<file path="src/rtl/imem_loader_pkg.sv">
// -----------------------------------------------------------------------------
// imem_loader_pkg
// Shared types and constants for the instruction-memory loader.
//   loader_state_t     : loader FSM encoding (LD_CSUM is always declared but is
//                        only reachable when LOADER_CSUM_EN is defined)
//   LOADER_COUNT_BYTES : length of the little-endian word-count header
//   PACK_CNT_W         : width of the byte packer's byte counter
//   is_loading()       : true in the states that accept stream bytes
// -----------------------------------------------------------------------------
package imem_loader_pkg;

   typedef enum logic [2:0] {
      LD_LEN,
      LD_DATA,
      LD_CSUM,
      LD_DONE,
      LD_ERROR
   } loader_state_t;

   localparam int LOADER_COUNT_BYTES = 4;
   localparam int PACK_CNT_W         = 8;

   function automatic logic is_loading(input loader_state_t s);
      return (s == LD_LEN) || (s == LD_DATA) || (s == LD_CSUM);
   endfunction

endpackage

</file>
<file path="src/rtl/imem_loader_if.sv">
// -----------------------------------------------------------------------------
// imem_loader_if
// Bundles the loader's control pulse, byte stream and imem write port.
//   start                    : 1-cycle re-arm pulse from DONE/ERROR
//   in_valid/in_data/in_ready: byte stream. A byte moves on a rising clock edge
//                              where in_valid and in_ready are both high; the
//                              source holds in_data stable while in_valid is
//                              high and ready is low.
//   wr_en/wr_addr/wr_data    : imem write port, one strobe per packed word
//   cpu_hold/done/error      : core hold and load status
// Modports: master = loader side, slave = stream source / memory / core side.
// -----------------------------------------------------------------------------
interface imem_loader_if #(
   parameter int Width     = 32,
   parameter int AddrWidth = 32
);
   logic                 start;
   logic                 in_valid;
   logic [7:0]           in_data;
   logic                 in_ready;
   logic                 wr_en;
   logic [AddrWidth-1:0] wr_addr;
   logic [Width-1:0]     wr_data;
   logic                 cpu_hold;
   logic                 done;
   logic                 error;

   modport master (
      input  start, in_valid, in_data,
      output in_ready, wr_en, wr_addr, wr_data, cpu_hold, done, error
   );

   modport slave (
      output start, in_valid, in_data,
      input  in_ready, wr_en, wr_addr, wr_data, cpu_hold, done, error
   );
endinterface

</file>
<file path="src/rtl/imem_loader_byte_packer.sv">
// -----------------------------------------------------------------------------
// imem_loader_byte_packer
// Assembles accepted stream bytes little-endian (first byte -> [7:0]).
//   clk, reset   : clock, asynchronous active-low reset
//   clear        : drop any partial word and restart at byte 0
//   in_fire      : a byte is accepted this cycle
//   in_data      : the accepted byte
//   last_idx     : index of the final byte of the current unit (count or word)
//   word_o       : packed value including the byte on in_data this cycle
//   word_ready_o : pulses with in_fire on the final byte of a unit
// Width must be at least 32 so the word-count header fits.
// -----------------------------------------------------------------------------
module imem_loader_byte_packer
   import imem_loader_pkg::*;
#(
   parameter int Width = 32
) (
   input  logic                  clk,
   input  logic                  reset,
   input  logic                  clear,
   input  logic                  in_fire,
   input  logic [7:0]            in_data,
   input  logic [PACK_CNT_W-1:0] last_idx,
   output logic [Width-1:0]      word_o,
   output logic                  word_ready_o
);

   logic [Width-1:0]      buf_q, buf_d;
   logic [PACK_CNT_W-1:0] cnt_q, cnt_d;

   always_comb begin
      // Merge the incoming byte so the full word is visible on the final byte.
      word_o = buf_q;
      word_o[{cnt_q, 3'b000} +: 8] = in_data;
      word_ready_o = in_fire && (cnt_q == last_idx);

      buf_d = buf_q;
      cnt_d = cnt_q;
      if (clear) begin
         buf_d = '0;
         cnt_d = '0;
      end else if (in_fire) begin
         if (word_ready_o) begin
            buf_d = '0;
            cnt_d = '0;
         end else begin
            buf_d = word_o;
            cnt_d = cnt_q + PACK_CNT_W'(1);
         end
      end
   end

   always_ff @(posedge clk or negedge reset) begin
      if (!reset) begin
         buf_q <= '0;
         cnt_q <= '0;
      end else begin
         buf_q <= buf_d;
         cnt_q <= cnt_d;
      end
   end

endmodule

</file>
<file path="src/rtl/imem_loader.sv">
// -----------------------------------------------------------------------------
// imem_loader
// Receives a program image as a byte stream (4-byte LE word count N, then N
// LE words), writes each word to instruction memory at BaseAddr + 4*index and
// holds the core until the image is complete.
//   clk       : clock, all state on the rising edge
//   reset     : asynchronous, active-low reset
//   bus       : imem_loader_if.master (start, byte stream, write port, status)
//   dbg_state : current FSM state
// Optional feature: define LOADER_CSUM_EN to expect one trailing byte equal to
// the XOR of all preceding bytes (count included); a mismatch ends in ERROR,
// words already written stay written.
// -----------------------------------------------------------------------------
module imem_loader
   import imem_loader_pkg::*;
#(
   parameter int                   Width     = 32,
   parameter int                   AddrWidth = 32,
   parameter logic [AddrWidth-1:0] BaseAddr  = '0,
   parameter int                   MaxWords  = 1024
) (
   input  logic          clk,
   input  logic          reset,
   imem_loader_if.master bus,
   output loader_state_t dbg_state
);

   localparam logic [PACK_CNT_W-1:0] COUNT_LAST = PACK_CNT_W'(LOADER_COUNT_BYTES - 1);
   localparam logic [PACK_CNT_W-1:0] WORD_LAST  = PACK_CNT_W'(Width / 8 - 1);

`ifdef LOADER_CSUM_EN
   localparam loader_state_t END_ST = LD_CSUM;
`else
   localparam loader_state_t END_ST = LD_DONE;
`endif

   loader_state_t        state_q, state_d;
   logic [31:0]          count_q, count_d;
   logic [31:0]          word_idx_q, word_idx_d;
   logic                 wr_en_q, wr_en_d;
   logic [AddrWidth-1:0] wr_addr_q, wr_addr_d;
   logic [Width-1:0]     wr_data_q, wr_data_d;
   logic                 in_ready_q, in_ready_d;
   logic                 done_q, done_d;
   logic                 error_q, error_d;
   logic                 cpu_hold_q, cpu_hold_d;
`ifdef LOADER_CSUM_EN
   logic [7:0]           csum_q, csum_d;
`endif

   logic                  fire;
   logic                  pk_clear;
   logic [PACK_CNT_W-1:0] pk_last;
   logic [Width-1:0]      pk_word;
   logic                  pk_ready;

   assign fire     = bus.in_valid & in_ready_q;
   assign pk_clear = !(state_q == LD_LEN || state_q == LD_DATA);
   assign pk_last  = (state_q == LD_LEN) ? COUNT_LAST : WORD_LAST;

   imem_loader_byte_packer #(.Width(Width)) u_packer (
      .clk          (clk),
      .reset        (reset),
      .clear        (pk_clear),
      .in_fire      (fire),
      .in_data      (bus.in_data),
      .last_idx     (pk_last),
      .word_o       (pk_word),
      .word_ready_o (pk_ready)
   );

   always_comb begin
      state_d    = state_q;
      count_d    = count_q;
      word_idx_d = word_idx_q;
      wr_en_d    = 1'b0;
      wr_addr_d  = wr_addr_q;
      wr_data_d  = wr_data_q;
`ifdef LOADER_CSUM_EN
      csum_d     = fire ? (csum_q ^ bus.in_data) : csum_q;
`endif

      case (state_q)
         LD_LEN: begin
            if (pk_ready) begin
               count_d    = pk_word[31:0];
               word_idx_d = '0;
               if (pk_word[31:0] == '0)
                  state_d = END_ST;
               else if (pk_word[31:0] > 32'(MaxWords))
                  state_d = LD_ERROR;
               else
                  state_d = LD_DATA;
            end
         end
         LD_DATA: begin
            if (pk_ready) begin
               wr_en_d    = 1'b1;
               wr_addr_d  = BaseAddr + (AddrWidth'(word_idx_q) << 2);
               wr_data_d  = pk_word;
               word_idx_d = word_idx_q + 32'd1;
               if (word_idx_d == count_q)
                  state_d = END_ST;
            end
         end
`ifdef LOADER_CSUM_EN
         LD_CSUM: begin
            if (fire)
               state_d = (bus.in_data == csum_q) ? LD_DONE : LD_ERROR;
         end
`endif
         LD_DONE, LD_ERROR: begin
            if (bus.start) begin
               state_d    = LD_LEN;
               count_d    = '0;
               word_idx_d = '0;
`ifdef LOADER_CSUM_EN
               csum_d     = '0;
`endif
            end
         end
         default: state_d = LD_ERROR;
      endcase

      // Status follows the next state so in_ready drops on the edge that ends
      // the stream. done waits until the final write strobe has gone, so the
      // core is never released in the same cycle as the last imem write.
      in_ready_d = is_loading(state_d);
      done_d     = (state_d == LD_DONE) && !wr_en_d;
      error_d    = (state_d == LD_ERROR);
      cpu_hold_d = !done_d;
   end

   always_ff @(posedge clk or negedge reset) begin
      if (!reset) begin
         state_q    <= LD_LEN;
         count_q    <= '0;
         word_idx_q <= '0;
         wr_en_q    <= 1'b0;
         wr_addr_q  <= BaseAddr;
         wr_data_q  <= '0;
         in_ready_q <= 1'b0;
         done_q     <= 1'b0;
         error_q    <= 1'b0;
         cpu_hold_q <= 1'b1;
`ifdef LOADER_CSUM_EN
         csum_q     <= '0;
`endif
      end else begin
         state_q    <= state_d;
         count_q    <= count_d;
         word_idx_q <= word_idx_d;
         wr_en_q    <= wr_en_d;
         wr_addr_q  <= wr_addr_d;
         wr_data_q  <= wr_data_d;
         in_ready_q <= in_ready_d;
         done_q     <= done_d;
         error_q    <= error_d;
         cpu_hold_q <= cpu_hold_d;
`ifdef LOADER_CSUM_EN
         csum_q     <= csum_d;
`endif
      end
   end

   assign bus.in_ready = in_ready_q;
   assign bus.wr_en    = wr_en_q;
   assign bus.wr_addr  = wr_addr_q;
   assign bus.wr_data  = wr_data_q;
   assign bus.cpu_hold = cpu_hold_q;
   assign bus.done     = done_q;
   assign bus.error    = error_q;
   assign dbg_state    = state_q;

endmodule

</file>
<file path="src/flat_wrapper.sv">
// flat-port wrapper written by rule: the top's interface ports become plain ports
module imem_loader_flat import imem_loader_pkg::*;
#(
   parameter int                   Width     = 32,
   parameter int                   AddrWidth = 32,
   parameter logic [AddrWidth-1:0] BaseAddr  = '0,
   parameter int                   MaxWords  = 1024
)
  (clk, reset, dbg_state, bus_start, bus_in_valid, bus_in_data, bus_in_ready, bus_wr_en, bus_wr_addr, bus_wr_data, bus_cpu_hold, bus_done, bus_error);
  imem_loader_if #(.Width(Width), .AddrWidth(AddrWidth)) bus_i ();
  input  logic clk;
  input  logic reset;
  output loader_state_t dbg_state;
  input wire logic [$bits(bus_i.start)-1:0] bus_start;
  input wire logic [$bits(bus_i.in_valid)-1:0] bus_in_valid;
  input wire logic [$bits(bus_i.in_data)-1:0] bus_in_data;
  output wire logic [$bits(bus_i.in_ready)-1:0] bus_in_ready;
  output wire logic [$bits(bus_i.wr_en)-1:0] bus_wr_en;
  output wire logic [$bits(bus_i.wr_addr)-1:0] bus_wr_addr;
  output wire logic [$bits(bus_i.wr_data)-1:0] bus_wr_data;
  output wire logic [$bits(bus_i.cpu_hold)-1:0] bus_cpu_hold;
  output wire logic [$bits(bus_i.done)-1:0] bus_done;
  output wire logic [$bits(bus_i.error)-1:0] bus_error;
  assign bus_i.start = bus_start;
  assign bus_i.in_valid = bus_in_valid;
  assign bus_i.in_data = bus_in_data;
  assign bus_in_ready = bus_i.in_ready;
  assign bus_wr_en = bus_i.wr_en;
  assign bus_wr_addr = bus_i.wr_addr;
  assign bus_wr_data = bus_i.wr_data;
  assign bus_cpu_hold = bus_i.cpu_hold;
  assign bus_done = bus_i.done;
  assign bus_error = bus_i.error;
  imem_loader #(.Width(Width), .AddrWidth(AddrWidth), .BaseAddr(BaseAddr), .MaxWords(MaxWords)) u_core (.clk(clk), .reset(reset), .bus(bus_i), .dbg_state(dbg_state));
endmodule
</file>
<file path="config.mk">
export PLATFORM = ihp-sg13g2
export DESIGN_NAME = imem_loader_flat
export DESIGN_NICKNAME = d
export VERILOG_FILES = /design/src/rtl/imem_loader_pkg.sv /design/src/rtl/imem_loader_if.sv /design/src/rtl/imem_loader_byte_packer.sv /design/src/rtl/imem_loader.sv /design/src/flat_wrapper.sv
export SDC_FILE = /design/constraint.sdc
export NUM_CORES = 1
export LEC_CHECK = 0
export BUFFER_PORTS_ARGS = -buffer_cell sg13g2_buf_2
export CAP_MARGIN = 0
export CORE_MARGIN = 24
export CORE_UTILIZATION = 40
export CTS_BUF_LIST = sg13g2_buf_4
export DETAILED_ROUTE_END_ITERATION = 8
export HOLD_SLACK_MARGIN = 0.03
export SYNTH_ARGS = -nofsm -noshare
export SYNTH_HDL_FRONTEND = slang
export SYNTH_HIERARCHICAL = 1
export SYNTH_SLANG_ARGS = --single-unit
</file>
<file path="constraint.sdc">
create_clock -name clk -period 2.1 [get_ports clk]
set_clock_uncertainty 0.05 [all_clocks]
set_input_delay 0.21 -clock clk [delete_from_list [all_inputs] [get_ports clk]]
set_output_delay 0.21 -clock clk [all_outputs]
set_load 0.02 [all_outputs]
</file>
== Word level (Yosys, flattened, before mapping) ==
Cells that the tools add are included.

* Register bits: 174
* Bits of input ports: 12
* Word-level logic and storage cells: 70
* Output and inout port bits: 72

* Add/subtract/negate cells: 3
* Reduce and logical (&&, ||, !) cells: 16
* Bitwise logic cells: 1
* Order comparisons: 1
* Muxes and demuxes: 22
* Equality and inequality tests: 13
* Shift operators: 2

{| class="wikitable"
|+ Operators with widths
! operator !! number
|-
| 32-bit two-way mux || 7
|-
| 32-bit case mux with 3 select lines || 1
|-
| 32-bit case mux with 2 select lines || 1
|-
| 32-bit by 1-bit adder with 32-bit output (second input constant) || 1
|-
| 32-bit bitwise mux || 1
|-
| 32-bit equality test || 1
|-
| 32-bit by 11-bit greater-than comparator with 1-bit output (second input constant) || 1
|-
| 32-bit logical NOT || 1
|-
| 8-bit by 13-bit variable shift with 32-bit output (first input constant) || 1
|-
| 8-bit by 13-bit indexed part select with 32-bit output || 1
|-
| 8-bit two-way mux || 3
|-
| 3-bit two-way mux || 6
|-
| 11-bit negation with 13-bit output || 1
|-
| 3-bit by 2-bit equality test with 1-bit output (second input constant) || 3
|-
| 3-bit case mux with 3 select lines || 1
|-
| 8-bit by 1-bit adder with 8-bit output (second input constant) || 1
|-
| 8-bit by 2-bit equality test with 1-bit output (second input constant) || 1
|-
| 3-bit by 1-bit equality test with 1-bit output (second input constant) || 2
|-
| 3-bit equality test (second input constant) || 2
|-
| 3-bit logical NOT || 2
|-
| 2-bit by 1-bit inequality test with 1-bit output (second input constant) || 2
|-
| 2-bit inequality test (second input constant) || 2
|-
| 4-bit AND reduction || 1
|-
| 1-bit logical OR || 3
|-
| other kinds (9) || 12
|}

== Depth between registers and ports, before layout ==
Gate-level depths: netlist of run 1.

* Depth in word-level cells: 11
* Mapped depth: 14
* Gate-level depth less buffers: 12

== Modules after synthesis ==
Netlist of run 1, hierarchy kept.

{| class="wikitable"
|+ By module, submodules not included
! module !! instances !! area each (µm²) !! cells each !! seq. area each (µm²)
|-
| imem_loader || 1 || 12931.2 || 734 || 6515.5
|-
| imem_loader_byte_packer || 1 || 4321.9 || 253 || 1959.6
|}

== Least setup slack after synthesis of run 1 ==
No wires, ideal clock.

* Path type: reg2reg
* Start point: register u_core.in_ready_q (netlist: u_core/bus.in_ready)
* End point: register u_core.state_q[1] (netlist: u_core/dbg_state[1])
* Stages on the path, launching flop included: 14
* Data required time: 1933 ps
* Setup slack: 207 ps
* Arrival: 1726 ps
* Period minus slack after synthesis: 1893 ps
* Buffers on the path: 1
* Setup time: 117 ps
* Path through: dfrbpq_1 > and2_1 > nand4_1 > or3_1 > inv_1 > nand2b_1 > or3_1 > buf_2 > inv_2 > nand4_1 > nor3_1 > nand4_1 > nor4_2 > a21o_1

* Cells in the longest elaborated chain, start to end: 4
* Elaborated cells on any way between the ends: 5
* Classes of those cells: mux (3); bitwise (1); reduce/logical (1)

{| class="wikitable"
|+ RTL lines
! item !! line !! RTL
|-
| from (decl) || imem_loader.sv:43 || <nowiki>logic in_ready_q, in_ready_d;</nowiki>
|-
| from (signal assigned) || imem_loader.sv:156 || <nowiki>in_ready_q <= in_ready_d;</nowiki>
|-
| 1-bit AND (*) || imem_loader.sv:57 || <nowiki>assign fire = bus.in_valid & in_ready_q;</nowiki>
|-
| via u_core.fire || imem_loader.sv:51 || <nowiki>logic fire;</nowiki>
|-
| 1-bit logical AND (*) || imem_loader_byte_packer.sv:35 || <nowiki>word_ready_o = in_fire && (cnt_q == last_idx);</nowiki>
|-
| via u_core.pk_ready || imem_loader.sv:55 || <nowiki>logic pk_ready;</nowiki>
|-
| 3-bit two-way mux, on equally long branches || imem_loader.sv:97, imem_loader.sv:85 ||
|-
| 3-bit case mux with 3 select lines (*) || imem_loader.sv:83 || <nowiki>case (state_q)</nowiki>
|-
| via u_core.state_d[1] || imem_loader.sv:37 || <nowiki>loader_state_t state_q, state_d;</nowiki>
|-
| to (signal assigned) || imem_loader.sv:150 || <nowiki>state_q <= state_d;</nowiki>
|-
| to (decl) || imem_loader.sv:37 ||
|}

Mark *: on every way through the listed nets, which the timed path passes. The rest lies on a longest branch.
A chain may end at the register's enable or synchronous reset.

== Worst setup path after layout of run 1 ==
* Start point: register u_core.u_packer.cnt_q[6]
* End point: register u_core.error_q (netlist: u_core/bus.error)

* Cells in the longest elaborated chain, start to end: 9
* Elaborated cells on any way between the ends: 14
* Classes of those cells: add/sub (1); order compare (1); eq/ne (2); shift (2); mux (6); reduce/logical (2)

{| class="wikitable"
|+ RTL lines
! item !! line !! RTL
|-
| from (decl) || imem_loader_byte_packer.sv:29 || <nowiki>logic [PACK_CNT_W-1:0] cnt_q, cnt_d;</nowiki>
|-
| from (signal assigned) || imem_loader_byte_packer.sv:59 || <nowiki>cnt_q <= cnt_d;</nowiki>
|-
| 11-bit negation with 13-bit output (*) || imem_loader_byte_packer.sv:34 || <nowiki>word_o[{cnt_q, 3'b000} +: 8] = in_data;</nowiki>
|-
| 8-bit by 13-bit indexed part select with 32-bit output or 8-bit by 13-bit variable shift with 32-bit output (tied branches) || imem_loader_byte_packer.sv:34 ||
|-
| 32-bit bitwise mux (*) || imem_loader_byte_packer.sv:34 ||
|-
| via u_core.pk_word[26] || imem_loader.sv:54 || <nowiki>logic [Width-1:0] pk_word;</nowiki>
|-
| 32-bit by 11-bit greater-than comparator with 1-bit output || imem_loader.sv:90 || <nowiki>else if (pk_word[31:0] > 32'(MaxWords))</nowiki>
|-
| 3-bit two-way mux || imem_loader.sv:90 ||
|-
| 3-bit two-way mux (*) || imem_loader.sv:88 || <nowiki>if (pk_word[31:0] == '0)</nowiki>
|-
| 3-bit two-way mux (*) || imem_loader.sv:85 || <nowiki>if (pk_ready) begin</nowiki>
|-
| 3-bit case mux with 3 select lines (*) || imem_loader.sv:83 ||
|-
| 3-bit equality test (*) || imem_loader.sv:130 || <nowiki>error_d = (state_d == LD_ERROR);</nowiki>
|-
| via u_core.error_d || imem_loader.sv:45 || <nowiki>logic error_q, error_d;</nowiki>
|-
| to (signal assigned) || imem_loader.sv:158 || <nowiki>error_q <= error_d;</nowiki>
|-
| to (decl) || imem_loader.sv:45 ||
|}

Marks and branches as above.

==> results of run 1 <==
metrics by stage:
stage,worst slack (ns),TNS (ns),utilization,cells
after floorplan,0.207,0,-,995
after global placement,0.0302,0,0.428,1129
after detailed placement,-0.000897,-0.000897,0.428,1129
after CTS,0.0183,0,0.451,1201
after global routing,-0.0981,-0.237,0.455,1214
final,0.0649,0,0.455,1214
path summary, 6_finish.rpt:
check	start	slack (ns)	cells past startpoint	end
worst max-delay path	u_core/u_packer/cnt_q[6]	0.06	12	u_core/bus.error
worst min-delay path	bus_in_valid	0.18	5	u_core/u_packer/cnt_q[0]
worst max register to register	u_core/u_packer/cnt_q[6]	0.06	12	u_core/bus.error
worst min register to register	u_core/bus.wr_addr[18]	0.23	2	u_core/bus.wr_addr[18]
max in group asynchronous	reset	0.94	5	u_core/bus.wr_data[9]
min in group asynchronous	reset	0.36	2	u_core/bus.wr_data[29]
kinds of logic (layout without fill, tap and decap cells):
| group | after synthesis | in the layout |
|---|---|---|
| XOR/XNOR | 50 | 50 |
| other | 2 | 10 |
| flip-flops | 173 | 173 |
| AO/OA/AOI/OAI | 168 | 168 |
| buffers and inverters | 138 | 357 |
| AND/OR/NAND/NOR | 356 | 356 |
| multiplexers | 100 | 100 |
worst max-delay path, delay by kind of cell, from the launching register on:
family	cells	cell delay, ns
AOI/OAI and AO/OA	2	0.19
and+or+nand+nor	7	1.06
muxes	1	0.14
buffers and inverters	2	0.28
DFF	1	0.20
flip-flops by register name, indices dropped and copies added (netlist names):
| signal | flops |
|---|---|
| u_core/word_idx_q | 32 |
| u_core/u_packer/buf_q | 32 |
| u_core/bus.in_ready | 1 |
| u_core/bus.wr_data | 32 |
| u_core/count_q | 32 |
| u_core/dbg_state | 2 |
| u_core/bus.error | 1 |
| u_core/bus.done | 1 |
| u_core/bus.cpu_hold | 1 |
| u_core/u_packer/cnt_q | 8 |
| u_core/bus.wr_en | 1 |
| u_core/bus.wr_addr | 30 |
synth_stat cells, types with 4 or more instances:
library cell and number:
a21oi_1 44, nand3_1 62, nor4_2 4, dfrbpq_1 173
and2_1 17, o21ai_1 100, or2_1 8, nand2b_1 8
buf_1 49, buf_2 22, nor4_1 23, inv_1 45
nor2b_1 22, or4_1 4, nand3b_1 4, mux2_2 7
and3_1 7, nand4_1 36, xor2_1 16, buf_8 17
xnor2_1 34, or3_1 4, and4_1 13, nor2_1 45
nor3_1 12, nand2_1 78, mux2_1 93, a21o_1 19
per-layer routing:
layer | up-vias | GRT usage | routed length (um)
Metal5 | - | 0 | 84
Metal4 | 8 | 0.00133 | 985
Metal3 | 195 | 0.119 | 16200
Metal2 | 3582 | 0.170 | 18100
Metal1 | 4003 | - | -
layout by cell type, fill, tap and decap left out, drive strengths merged, types with 36 or more instances in the layout:
| master | netlist | routed |
|---|---|---|
| inv | 47 | 60 |
| a21oi | 45 | 45 |
| nand3 | 62 | 62 |
| mux2 | 100 | 100 |
| o21ai | 100 | 100 |
| dfrbpq | 173 | 173 |
| nand2 | 80 | 80 |
| nor2 | 48 | 48 |
| buf | 91 | 287 |
| nand4 | 36 | 36 |
power by group through the flow:
stage | clock network (mW) | logic [mW] | registers [mW]
finish | 1.71 | 1.44 | 5.15
global route | 1.89 | 1.56 | 5.19
CTS | 1.73 | 1.37 | 5.15
detailed placement | 0 | 1.35 | 5.21
global placement | 0 | 1.33 | 5.20
floorplan | 0 | 0.837 | 5.23
what timing repair did:
item                                    in CTS  in global routing
endpoints found under the hold margin       17                  0
gates resized for setup                      1                 24
setup buffers                                0                 13
endpoints found under the setup margin       3                 23
hold buffers                                10                  0
pin swaps                                    0                 12
cell type report:
cell class | count | area, um^2 | area share
Clock inverter | 13 | 70.8 | 0.00367
Sequential cell | 173 | 8480 | 0.440
Clock buffer | 49 | 711 | 0.0369
Multi-Input combinational cell | 674 | 7570 | 0.393
Inverter | 47 | 261 | 0.0136
Tie cell | 10 | 72.6 | 0.00377
Timing Repair Buffer | 248 | 2100 | 0.109
==> results.yml, run 1 <==
synthesis:
  synth_simple_gate_area_frac: 0.194
  synth_ff_type: "dfrbpq_1"
  synth_compound_gate_area_share: 0.0935
  netlist_area_um2: 17300
  synth-seq-area-share: 0.491
  avgSynthCellArea_um2: 17.5
  synth.area.mux_share: 0.106
  yosys-top-cells-area: "dfrbpq_1, mux2_1, o21ai_1"
  synth-xor-area-share: 0.0421
  synth_top_area_frac: 0.491
  synth_top_area_cell: "dfrbpq_1"
  synth_cell_types: 39
  yosys_warnings: 5
  ys_ff_latch: 173
  synthCells: 987
  synth_comb_area_leader: "simple AND/OR/NAND/NOR gates"
status:
  status: "finished with violations"
  violations: "max-fanout violations"
finish:
  fillCellCount: 2530
  nets: 1215
  design_area_um2: 19300
  drive_gt1_frac: 0.151
  area_growth_pct: 11.7
  antenna_cells: 0
floorplanning:
  rows: 54
  core_area_um2: 42300
  num_tap_cells: 0
  start_util: 0.408
  ios: 84
  die_w_um: 256
  dieHeight_um: 256
  die_area_um2: 65400
clock_network:
  cts_num_sinks: 173
  root_buffer: "buf_4"
  numCtsBuffers: 49
  clk_path_buf_depth: 3
  tritoncts: "done"
  cts.htree.levels: 5
  clk_latency_ns: 0.40
  cts.clk_slew.worst_paths_ns: 0.05
timing:
  slew_headroom: 0.848
  hold_violations: 0
  min_period_over_period: 0.969
  timing.hold.ws_ns: 0.181
  setup_violations: 0
  clock.fmax_mhz: 491
  tightestPinTransition_ns: 0.380
  period_minus_slack_ns: 2.04
  rsz0062_at_grt: "true"
  final_max_slew_viol_count: 0
  drv_fanout: 1
worst_setup_path:
  crit_path_top_delay_cell: "nor4_2"
  worst_path_largest_cell_delay_ns: 0.22
  crit_type: "flop to flop"
  crit_path_start_kind: "flop"
  crit_required_ns: 2.32
  worstPathMaxFanout: 7
  cp.arrival_ns: 2.26
  critical_path.cell_chain: "nor4_2, nand4_1, buf_4, mux2_1, nor4_1, nand4_1, nor4_2, buf_2, nand2_2, a21o_1, a21oi_2, nor2_1"
  end_kind: "flop"
power_and_ir_drop:
  ir_drop_mv: 5.51
  internal-power_mw: 6.53
  totalPowerFinal_mw: 8.30
  p_seq_frac: 0.621
  p_sw_mw: 1.78
  power_frac_comb: 0.173
  clockPowerShare: 0.206
  p_leak_nw: 1530
  power_density_nw_per_um2: 431
  p_sw_frac: 0.214
route:
  drt_iter0_markers: 340
  via_count: 7788
  drt_pass1_iterations: 5
  antenna_left: 0
  routed_wl_mm: 35.4
  viasPerCell: 6.42
  wire_per_inst_um: 29.2
  drc_errors: 0
placed_design:
  placed_area_um2: 18100
  place_hpwl_mm: 27.6
  gp_routability_congestion: 0.497
  portBuffers: 81
min_path:
  hp-class: "input port to flop"
global_routing:
  grt_start_max_net_pins: 17
  grt_pass1_wl_mm: 54.8
  grt_overflow_total: 0
  grt_usage: 0.0714
  grt_pass1_vias: 7931
  antenna_found_initial: 0
run:
  max-cap-violations: 0
Power figures use the tool's default switching activity.
==> inputs of run 2 (changes only) <==
--- a/config.mk
+++ b/config.mk
@@ -6,12 +6,13 @@
 export NUM_CORES = 1
 export LEC_CHECK = 0
 export BUFFER_PORTS_ARGS = -buffer_cell sg13g2_buf_2
-export CAP_MARGIN = 0
+export CAP_MARGIN = 5
 export CORE_MARGIN = 24
-export CORE_UTILIZATION = 40
+export CORE_UTILIZATION = 52
 export CTS_BUF_LIST = sg13g2_buf_4
 export DETAILED_ROUTE_END_ITERATION = 8
 export HOLD_SLACK_MARGIN = 0.03
+export PLACE_DENSITY = 0.73
 export SYNTH_ARGS = -nofsm -noshare
 export SYNTH_HDL_FRONTEND = slang
 export SYNTH_HIERARCHICAL = 1
==> run 2 against run 1 <==
  * The flow still finishes with violations (max-fanout violations)
  * Core utilization increased by 14 points
  * Worst setup slack improved by 0.096 ns
  * Sequential share of layout area rose by 0.20 points
  * Total power fell by 0.43%
  * Flip-flop and latch count stayed put
  * Combinational power about the same
  * Die area shrank 19%
==> results.yml, run 2 (synthesis results as in run 1) <==
placed_design:
  placed_area_um2: 18100
  place_hpwl_mm: 26.3
  dp_cells: 1128
  gp_routability_congestion: 0.484
  portBuffers: 81
  place_ws_ns: 0.0905
timing:
  timing.hold.ws_ns: 0.173
  final_max_slew_viol_count: 0
  hold_violations: 0
  finalSetupTns_ns: 0
  rsz0062_at_grt: "true"
  min_period_over_period: 0.923
  period_minus_slack_ns: 1.94
  slew_headroom: 0.833
  drv_fanout: 1
  setup_violations: 0
  clock.fmax_mhz: 516
  fin_ws_ns: 0.161
  tightestPinTransition_ns: 0.418
finish:
  nets: 1204
  antenna_cells: 0
  final_util: 0.593
  finalNonFillerCells: 1203
  area_growth_pct: 11.1
  design_area_um2: 19200
  final_cell_mix: "dfrbpq_1, buf_1, o21ai_1"
  fillCellCount: 1688
  drive_gt1_frac: 0.148
  ff_latch_area_um2: 8480
  multi_input_area_um2: 7580
  final_common_cell: "dfrbpq_1"
worst_setup_path:
  cp.arrival_ns: 2.17
  regToRegStartpoint: "u_core/u_packer/cnt_q[2]"
  regToRegSetupSlack_ns: 0.16
  crit_path_start_kind: "flop"
  end_kind: "flop"
  reg2reg_depth: 13
  worstPathMaxFanout: 8
  crit_required_ns: 2.33
  crit_start: "u_core/u_packer/cnt_q[2]"
  crit_type: "flop to flop"
min_path:
  hp-class: "input port to flop"
  hp-start: "bus_in_valid"
  whs_path_depth: 5
floorplanning:
  dieHeight_um: 230
  die_area_um2: 53000
  start_util: 0.534
  num_tap_cells: 0
  ios: 84
  die_w_um: 230
  core_area_um2: 32300
  rows: 47
clock_network:
  numCtsBuffers: 49
  cts_num_sinks: 173
  clk_latency_ns: 0.40
  cts.htree.levels: 5
  tritoncts: "done"
  cts.clk_slew.worst_paths_ns: 0.05
  clk_path_buf_depth: 3
  root_buffer: "buf_4"
global_routing:
  grt_overflow_total: 0
  antenna_found_initial: 0
  grt_pass1_wl_mm: 52.8
  grt_start_max_net_pins: 17
  grt_pass1_vias: 7937
  grt_usage: 0.0859
power_and_ir_drop:
  p_leak_nw: 923
  totalPowerFinal_mw: 8.27
  ir_drop_mv: 4.72
  power_density_nw_per_um2: 431
route:
  drt_pass1_iterations: 7
  wire_per_inst_um: 28.3
  antenna_left: 0
  drc_errors: 0
  routed_wl_mm: 34.0
  viasPerCell: 6.40
  via_count: 7704
  drt_iter0_markers: 489
status:
  violations: "max-fanout violations"
  status: "finished with violations"
run:
  max-cap-violations: 0
run 2: changes by cell type in the layout (fill, tap and decap cells not counted), sizes merged:
cell | previous run | this run
buf | 287 | 276
run 2: layer usage:
layer   GRT usage  up-vias  wire (um)
Metal1          -     3970          -
Metal2      0.209     3552      17600
Metal3      0.139      180      15200
Metal4    0.00359        2       1210
Metal5          0        -          8
run 2: area by class of cell:
| class | count | area share |
|---|---|---|
| clock buffers | 49 | 0.0371 |
| clock inverters | 13 | 0.00369 |
| multi-input cells | 674 | 0.395 |
| tie cells | 10 | 0.00379 |
| inverters | 47 | 0.0135 |
| flip-flops and latches | 173 | 0.442 |
| repair buffers | 237 | 0.104 |
run 2: worst paths after layout:
path                                             end
min reg2reg                    u_core/bus.wr_addr[7]
min in group asynchronous  u_core/u_packer/buf_q[15]
max                                 u_core/bus.error
max in group asynchronous           u_core/bus.wr_en
min                         u_core/u_packer/cnt_q[0]
max reg2reg                         u_core/bus.error
run 2: repair_timing:
item                       CTS  global route
hold endpoints to repair    16             0
hold buffers                10             0
setup endpoints to repair    0            23
setup buffers                0             3
resized for setup            0            20
run 2: power by group:
part	total [mW]	switching [mW]	internal, mW
logic	1.43	0.775	0.652
registers	5.15	0.172	4.98
clock network	1.69	0.815	0.872
total	8.27	1.76	6.50
run 2: critical path: stages, from the launching register on:
cell	delay [ns]
dfrbpq_1	0.22
nor2_1	0.16
nand4_1	0.17
buf_4	0.14
buf_1	0.10
mux2_1	0.16
nor3_1	0.10
nand4_1	0.16
nor4_2	0.17
buf_2	0.12
nand2_1	0.05
a21o_1	0.12
a21oi_1	0.08
nor2_1	0.04
==> inputs of run 3 (changes only) <==
--- a/config.mk
+++ b/config.mk
@@ -7,12 +7,14 @@
 export LEC_CHECK = 0
 export BUFFER_PORTS_ARGS = -buffer_cell sg13g2_buf_2
 export CAP_MARGIN = 5
+export CELL_PAD_IN_SITES_DETAIL_PLACEMENT = 0
+export CELL_PAD_IN_SITES_GLOBAL_PLACEMENT = 1
 export CORE_MARGIN = 24
-export CORE_UTILIZATION = 52
+export CORE_UTILIZATION = 50
 export CTS_BUF_LIST = sg13g2_buf_4
 export DETAILED_ROUTE_END_ITERATION = 8
 export HOLD_SLACK_MARGIN = 0.03
-export PLACE_DENSITY = 0.73
+export PLACE_DENSITY_LB_ADDON = 0.1
 export SYNTH_ARGS = -nofsm -noshare
 export SYNTH_HDL_FRONTEND = slang
 export SYNTH_HIERARCHICAL = 1
==> run 3 against run 2 <==
  * The run still ends with max-fanout violations unresolved
  * Clock power is essentially flat
  * Critical path type unchanged
  * Maximum frequency shrank 2.1%
  * Hold slack worse by 0.12 ns
  * Critical path depth unchanged
  * Largest power group unchanged
  * Flip-flop and latch count is the same
  * Non-clock buffer count increased by 33
==> results.yml, run 3 (synthesis results as in run 1) <==
finish:
  final_util: 0.577
  antenna_cells: 0
  design_area_um2: 19400
  area_growth_pct: 12.7
  drive_gt1_frac: 0.153
  final_common_cell: "dfrbpq_1"
  nets: 1237
  final_cell_mix: "dfrbpq_1, buf_1, o21ai_1"
timing:
  slew_headroom: 0.813
  final_max_slew_viol_count: 0
  tightestPinTransition_ns: 0.469
  finalSetupTns_ns: 0
  drv_fanout: 1
  hold_violations: 0
  clock.fmax_mhz: 505
  min_period_over_period: 0.943
  rsz0062_at_grt: "true"
  setup_violations: 0
  period_minus_slack_ns: 1.98
floorplanning:
  die_w_um: 234
  die_area_um2: 54600
  rows: 48
  ios: 84
  dieHeight_um: 234
  start_util: 0.512
  core_area_um2: 33700
  num_tap_cells: 0
route:
  wire_per_inst_um: 28.5
  routed_wl_mm: 35.3
  drt_iter0_markers: 426
  via_count: 7745
  drt_pass1_iterations: 4
  drc_errors: 0
  viasPerCell: 6.27
  antenna_left: 0
placed_design:
  placed_area_um2: 18300
  portBuffers: 81
  place_hpwl_mm: 27.4
  gp_routability_congestion: 0.499
worst_setup_path:
  end_kind: "flop"
  cp.arrival_ns: 2.21
  crit_type: "flop to flop"
  crit_path_start_kind: "flop"
  worstPathMaxFanout: 7
  crit_required_ns: 2.33
status:
  violations: "max-fanout violations"
  status: "finished with violations"
global_routing:
  grt_pass1_wl_mm: 54.8
  grt_pass1_vias: 7918
  grt_usage: 0.0860
  grt_overflow_total: 0
  grt_start_max_net_pins: 17
  antenna_found_initial: 0
clock_network:
  numCtsBuffers: 49
  root_buffer: "buf_4"
  clk_path_buf_depth: 3
  cts_num_sinks: 173
  clk_latency_ns: 0.41
  cts.clk_slew.worst_paths_ns: 0.05
  cts.htree.levels: 5
  tritoncts: "done"
power_and_ir_drop:
  totalPowerFinal_mw: 8.35
  p_leak_nw: 981
  power_density_nw_per_um2: 429
  ir_drop_mv: 7.60
min_path:
  hp-class: "input port to async pin"
run:
  max-cap-violations: 0
==> run 3: changes by cell type in the layout (fill, tap and decap cells not counted), sizes merged <==
cell,before,now
buf,276,310
dlygate4sd3,10,9
==> run 3: layout make-up <==
class	count	area, um^2
Inverter	47	259
Sequential cell	173	8480
Tie cell	10	72.6
Fill cell	1859	14300
Clock inverter	13	70.8
Timing Repair Buffer	270	2240
Multi-Input combinational cell	674	7610
Clock buffer	49	711
==> run 3: worst max-delay path, stage by stage (launching register included) <==
cell and delay (ns):
dfrbpq_2 0.20, nor4_2 0.22, nand4_1 0.14, buf_4 0.12, buf_1 0.08, mux2_1 0.14
nor4_2 0.15, nand4_1 0.21, nor4_2 0.17, buf_1 0.12, nand2_2 0.04, a21o_1 0.12
a21oi_2 0.07, nor2_1 0.04
==> run 3: layer usage <==
layer / wire length (um) / GRT usage / vias to the layer above
Metal5: 4 / 0 / -
Metal4: 1010 / 0.00216 / 2
Metal3: 16100 / 0.142 / 149
Metal1: - / - / 4035
Metal2: 18100 / 0.207 / 3559
==> run 3: timing repair <==
item	in CTS	in global routing
endpoints found under the hold margin	16	0
hold buffers	9	0
gates resized for setup	0	24
endpoints found under the setup margin	0	30
setup buffers	0	11
==> run 3: per-stage QoR <==
stage          setup slack, ns  std cells  hold slack [ns]
3_3_place_gp             0.106       1154            0.222
5_1_grt                -0.0454       1236           0.0309
4_1_cts                 0.0320       1225           0.0443
3_5_place_dp            0.0523       1154            0.226
6_report                 0.119       1236           0.0537
2_1_floorplan            0.207        995            0.221
==> run 3: report_power, final <==
part           internal [mW]  switching (mW)  total [mW]
logic                  0.705           0.787        1.49
registers               4.98           0.172        5.15
clock network          0.872           0.830        1.70
total                   6.56            1.79        8.35
==> run 3: worst paths after layout <==
| check | start | end | slack (ns) | depth (start not counted) |
|---|---|---|---|---|
| setup / recovery | u_core/u_packer/cnt_q[4] | u_core/bus.error | 0.12 | 13 |
| hold / removal | reset | u_core/u_packer/cnt_q[3] | 0.05 | 1 |
| setup reg to reg | u_core/u_packer/cnt_q[4] | u_core/bus.error | 0.12 | 13 |
| hold reg to reg | u_core/bus.wr_addr[30] | u_core/bus.wr_addr[30] | 0.23 | 2 |
| max in group asynchronous | reset | u_core/word_idx_q[15] | 1.27 | 4 |
| min in group clk | bus_in_valid | u_core/u_packer/cnt_q[0] | 0.19 | 5 |
